===== src/rtl/complex_vec_chunk_feeder.sv =====
// complex_vec_chunk_feeder
// Holds two NOE-element complex vectors (first and second operand of
// result = second +/- first*constant) and, on start, streams them to the
// engine as NI-lane beats with a valid/ready handshake. Lanes past the end
// of the vectors in the final beat are driven as zero so every beat is a
// full NI-lane word. Lane 0 sits in the MSBs of each row.
module complex_vec_chunk_feeder #(
  parameter int NOE           = 16,
  parameter int NI            = 8,
  parameter int element_width = 64,
  parameter int AW            = 5
) (
  input  logic                        clk,
  input  logic                        reset,
  input  logic                        wr_en,
  input  logic                        wr_sel,
  input  logic [AW-1:0]               wr_addr,
  input  logic [element_width-1:0]    wr_data,
  input  logic                        start,
  input  logic                        op_in,
  input  logic [element_width-1:0]    constant_in,
  input  logic                        out_ready,
  output logic                        out_valid,
  output logic [element_width*NI-1:0] first_row_out,
  output logic [element_width*NI-1:0] second_row_out,
  output logic [element_width-1:0]    constant_out,
  output logic                        op_out,
  output logic                        last,
  output logic [AW-1:0]               beat_idx,
  output logic                        busy,
  output logic                        done
);

  localparam int NBEATS = (NOE + NI - 1) / NI;
  localparam int IW     = (NOE > 1) ? $clog2(NOE) : 1;
  localparam int ROW_W  = element_width * NI;

  typedef enum logic [1:0] {
    IDLE   = 2'd0,
    STREAM = 2'd1,
    DONE   = 2'd2
  } state_t;

  state_t state;

  // Element storage, packed so a whole vector can be handed to the chunk builder
  logic [NOE-1:0][element_width-1:0] first_mem;
  logic [NOE-1:0][element_width-1:0] second_mem;

  logic             wr_accept;
  int               load_beat;
  logic [ROW_W-1:0] next_first;
  logic [ROW_W-1:0] next_second;

  // Gather the NI elements of one beat; element beat*NI+j lands in lane j,
  // and lanes beyond the vector length stay zero.
  function automatic logic [ROW_W-1:0] build_chunk(
    input logic [NOE-1:0][element_width-1:0] mem,
    input int                                beat
  );
    logic [ROW_W-1:0] chunk;
    int               k;
    chunk = '0;
    for (int j = 0; j < NI; j++) begin
      k = beat * NI + j;
      if (k < NOE) begin
        chunk[element_width*(NI-j)-1 -: element_width] = mem[IW'(k)];
      end
    end
    return chunk;
  endfunction

  // A write lands only while idle, never on the start cycle, and only in range
  assign wr_accept = (state == IDLE) && wr_en && !start && (int'(wr_addr) < NOE);

  // Element write port; storage deliberately survives reset
  always_ff @(posedge clk) begin
    if (wr_accept) begin
      if (wr_sel) begin
        second_mem[wr_addr[IW-1:0]] <= wr_data;
      end else begin
        first_mem[wr_addr[IW-1:0]] <= wr_data;
      end
    end
  end

  // Select which beat gets loaded next: beat 0 from idle, otherwise the successor
  always_comb begin
    load_beat = 0;
    if (state == STREAM) begin
      load_beat = int'(beat_idx) + 1;
    end
    next_first  = build_chunk(first_mem, load_beat);
    next_second = build_chunk(second_mem, load_beat);
  end

  // Stream controller with registered beat outputs
  always_ff @(posedge clk) begin
    if (reset) begin
      state          <= IDLE;
      out_valid      <= 1'b0;
      last           <= 1'b0;
      busy           <= 1'b0;
      done           <= 1'b0;
      op_out         <= 1'b0;
      beat_idx       <= '0;
      first_row_out  <= '0;
      second_row_out <= '0;
      constant_out   <= '0;
    end else begin
      case (state)
        IDLE: begin
          done <= 1'b0;
          if (start) begin
            op_out         <= op_in;
            constant_out   <= constant_in;
            first_row_out  <= next_first;
            second_row_out <= next_second;
            beat_idx       <= '0;
            last           <= (load_beat == NBEATS - 1);
            out_valid      <= 1'b1;
            busy           <= 1'b1;
            state          <= STREAM;
          end
        end
        STREAM: begin
          if (out_valid && out_ready) begin
            if (last) begin
              out_valid <= 1'b0;
              last      <= 1'b0;
              busy      <= 1'b0;
              done      <= 1'b1;
              state     <= DONE;
            end else begin
              first_row_out  <= next_first;
              second_row_out <= next_second;
              beat_idx       <= AW'(load_beat);
              last           <= (load_beat == NBEATS - 1);
            end
          end
        end
        DONE: begin
          done  <= 1'b0;
          state <= IDLE;
        end
        default: begin
          state <= IDLE;
        end
      endcase
    end
  end

endmodule


===== config.mk =====
export PLATFORM = asap7
export DESIGN_NAME = complex_vec_chunk_feeder
export DESIGN_NICKNAME = d
export VERILOG_FILES = /design/src/rtl/complex_vec_chunk_feeder.sv
export SDC_FILE = /design/constraint.sdc
export NUM_CORES = 2
export LEC_CHECK = 0
export BUFFER_PORTS_ARGS = -buffer_cell BUFx4_ASAP7_75t_R
export CORE_MARGIN = 1
export CORE_UTILIZATION = 62
export CORNER = BC
export CTS_CLUSTER_SIZE = 14
export DETAILED_ROUTE_END_ITERATION = 12
export PLACE_DENSITY_LB_ADDON = 0.12
export SETUP_SLACK_MARGIN = 2.0
export SLEW_MARGIN = 0
export SYNTH_ARGS = -nofsm -noshare
export SYNTH_HDL_FRONTEND = slang
export SYNTH_SLANG_ARGS = --single-unit

===== constraint.sdc =====
# times in ps, capacitances in fF
create_clock -name clk -period 660 [get_ports clk]
set_input_delay 132 -clock clk [delete_from_list [all_inputs] [get_ports clk]]
set_output_delay 132 -clock clk [all_outputs]
set_load 0.5 [all_outputs]

-- Word-level counts from Yosys, hierarchy flattened
Cells that the tools add are included.
Widths: inputs -> output; s select.
- register bits after elaboration: 3147
- bits of input ports: 140
- word-level logic and storage cells: 188
- add/sub/neg operators: 8
- magnitude comparators: 19
- equality and inequality tests: 7
- mux-type cells: 94
- bitwise gates (word level): 1
- reductions and logical operators: 18
- operator list (kind ; count):
    $bmux 64 s4 ; 14
    $mux 64 ; 49
    $mux 512 ; 6
    $bwmux 1024 ; 2
    $pmux 512 s2 ; 2
    $demux 64 s4 ; 1
    $lt 32x6->1 const B ; 8
    $add 32x4->32 const B ; 4
    $add 32x3->32 const B ; 2
    $lt 4x6->1 const B ; 8
    $add 32x2->32 const B ; 1
    $eq 32x2->1 const B ; 1
    $mux 5 ; 3
    $pmux 5 s2 ; 1
    $reduce_and 3->1 ; 3
    $mux 1 ; 8
    $reduce_and 4->1 ; 2
    $add 5x1->6 const B ; 1
    $mux 2 ; 3
    $mux 6 ; 1
    $ne 2x2->1 const B ; 3
    $pmux 1 s2 ; 3
    $reduce_and 2->1 ; 3
    $logic_and 1x1->1 ; 5
    12 further kinds ; 13

-- Logic depth before layout (Yosys ltp)
- depth in word-level cells: 10
- mapped depth: 10
- depth with buffers taken out: 5

-- Worst setup path before layout
Ideal clock, no wire load.
- path kind: input to register
- from: in start
- to: reg first_mem[711] in the netlist's numbering
- library setup time: 15.1 ps
- arrival: 298.8 ps
- setup slack: 346.2 ps
- stages on the path: 8
- cells stage by stage: BUFx3 OR4x1 BUFx2 OR3x1 BUFx2 BUFx2 NAND2x1 OA21x2
- word-level cells in the longest chain between the ends: 4
- RTL lines (element ; RTL line ; RTL):
    start: declaration ; 19 ; input logic start,
    $logic_not 1->1 ; 74 ; assign wr_accept = (state == IDLE) && wr_en && !start && (int'(wr_addr) < NOE);
    $logic_and 1x1->1 (2 in a row) ; 74 ;
    $reduce_and 2->1 (no source line) ; n/a ;
    end signal: indexed assignment ; 82 ; first_mem[wr_addr[IW-1:0]] <= wr_data;
    end: declaration ; 47 ; logic [NOE-1:0][element_width-1:0] first_mem;
Every way passes these cells.
A chain may end at the register's enable or synchronous reset.

==> impl_metrics.env <==
export IMPL_status="complete, but fails checks"
export IMPL_failed_checks="max-slew violations"
export IMPL_hpwlAfterDp_um=28900
export IMPL_syn_avg_cell_area_um2=0.131
export IMPL_via_count=121696
export IMPL_vias_per_cell=8.50
export IMPL_die_area_um2=3040
export IMPL_rsz0062_at_grt="no"
export IMPL_seq_area_frac_synth=0.502
export IMPL_final_layout_size_suffix_gt1_frac=0.254
export IMPL_cp_max_fo=126
export IMPL_fp_dieH_um=55.2
export IMPL_p_leak_nw=1200
export IMPL_final_common_cell="DFFHQNx1"
export IMPL_post_route_min_period_ps=478
export IMPL_fin_util=0.685
export IMPL_coreArea_um2=2810
export IMPL_syn_inst=13335
export IMPL_cts_tree="done"
export IMPL_io_buffer_count=1237
export IMPL_mostFrequentLayoutCells="DFFHQNx1, INVx1, NAND2x1, NOR2x1, BUFx4"
export IMPL_cap_violations=0
export IMPL_path_clk_slew_ps=11
export IMPL_ys_ff_latch=3019
export IMPL_clock_fmax_mhz=2090
export IMPL_initial_core_util=0.624
export IMPL_grt_pass1_wl_um=62700
export IMPL_layout_nets=13865
export IMPL_cts_root_buf="BUFx16f"
export IMPL_cts_buffer_depth=4
export IMPL_dp_cells=14074
export IMPL_crit_arrival_ps=574
export IMPL_ir_worst_vdd_v=0.00500
export IMPL_r2r_slack_ps=226
export IMPL_grt_max_degree=175
export IMPL_fin_cells=14325
export IMPL_grt_pass1_vias=104546
export IMPL_synth_distinct_cells=25
export IMPL_fin_setup_tns_ps=0
export IMPL_fin_crit_sh=0.725
export IMPL_firstDrtPassIters=6
export IMPL_finalWirelength_um=43700
export IMPL_postCtsHoldBufs=0
export IMPL_setup_ws_ps=182
export IMPL_grt_overflow=0
export IMPL_required_ps=755
export IMPL_slew_viol_final=77
export IMPL_relSlewSlack=-0.286
export IMPL_drtAntennaViolNets=0
export IMPL_ctsResizeCount=0
export IMPL_holdWs_ps=45.2
export IMPL_hold_viol=0
export IMPL_cts_buffers=237
export IMPL_clk_latency_ps=107
export IMPL_syn_num_nets=13475
export IMPL_clock_sinks=3019
export IMPL_start_kind="input port"
export IMPL_cts_setup_buffers=0
export IMPL_ys_flop_type="DFFHQNx1"
export IMPL_endpoint_kind="flip-flop"
export IMPL_num_rows=196
export IMPL_tightestPinTransition_ps=412
export IMPL_die_w_um=55.2
export IMPL_stdcell_area_um2=1930
export IMPL_syn_area_um2=1750
export IMPL_synthArstFlopShare=0
export IMPL_routabilityCongestion=0.592
export IMPL_post_place_ws_ps=165
export IMPL_ys_warn_count=1
export IMPL_io_pins=1238
export IMPL_critical_path_class="input port to flip-flop"
export IMPL_postPlaceCellArea_um2=1820
export IMPL_htree_levels=4
export IMPL_routedWlPerCell_um=3.05
export IMPL_setup_violations=0
export IMPL_grt_usage=0.164
export IMPL_area_growth_syn_to_layout_pct=9.92
export IMPL_finalPower_mw=18.6
export IMPL_holdCritPathClass="flip-flop to flip-flop"
export IMPL_drtIter0Drc=4024
export IMPL_remaining_drc_errors=0
export IMPL_final_setup_skew_ps=11.3
export IMPL_cellPowerDensity_nw_per_um2=9640
export IMPL_num_antenna_cells=0
[cell usage after synthesis (all sizes together), types with 2 or more instances]
cell	count	area, µm²
AND2	7	0.671
AND3	16	1.40
AND4	12	1.22
AO21	1222	107
AO32	1026	120
AOI21	5	0.583
BUF	1305	103
DFFHQN	3019	880
INV	2004	87.7
NAND2	1672	146
NOR2	1286	112
OA21	770	78.6
OA211	962	112
OR2	2	0.175
OR3	16	1.40
OR4	9	0.919
[critical path, cell delays in order]
cell and delay [ps]:
BUFx4 24, INVx3 73, BUFx6f 45, OA211x2 105
AO32x1 25
[kinds of logic (layout without fill, tap and decap cells)]
kind of cell / count (synthesis) / count (layout) / synth area share
compound gates: 3986 / 3986 / 0.238
buf+inv: 3309 / 3709 / 0.109
simple gates: 3021 / 3021 / 0.151
flops: 3019 / 3019 / 0.502
[routing by layer]
layer	wire length, µm	share of wire	GRT usage	up-vias
M7	7	0.00016	0	-
M6	21	0.00048	0.000201	4
M5	1780	0.041	0.0401	24
M4	7610	0.17	0.0708	1214
M3	18900	0.43	0.296	9917
M2	15300	0.35	0.404	65976
M1	-	-	-	44561
[cell type report]
cell class	count	area, µm²
Clock inverter	8	2.62
Multi-Input combinational cell	7007	685
Fill cell	13574	885
Clock buffer	241	103
Sequential cell	3019	880
Inverter	2004	87.7
Tap cell	590	17.2
Timing Repair Buffer	1456	151
[path summary, 6_finish.rpt]
check	from	endpoint	cells past startpoint
worst max-delay path	reset	second_row_out[98]	5
worst max register to register	state[1]	second_row_out[201]	5
worst min-delay path	first_mem[739]	first_mem[739]	2
worst min register to register	first_mem[739]	first_mem[739]	2
[power by group]
part | switching, mW | internal (mW) | total, mW
registers | 0.433 | 7.99 | 8.43
clock network | 2.57 | 4.81 | 7.38
logic | 1.27 | 1.52 | 2.78
total | 4.27 | 14.3 | 18.6
[flip-flops by register name (all words and copies together) (netlist names)]
| signal | cells |
|---|---|
| beat_idx | 5 |
| busy | 1 |
| constant_out | 64 |
| done | 1 |
| first_mem | 960 |
| first_row_out | 512 |
| last | 1 |
| op_out | 1 |
| second_mem | 960 |
| second_row_out | 512 |
| state | 2 |
(Power assumes the default switching activity.)
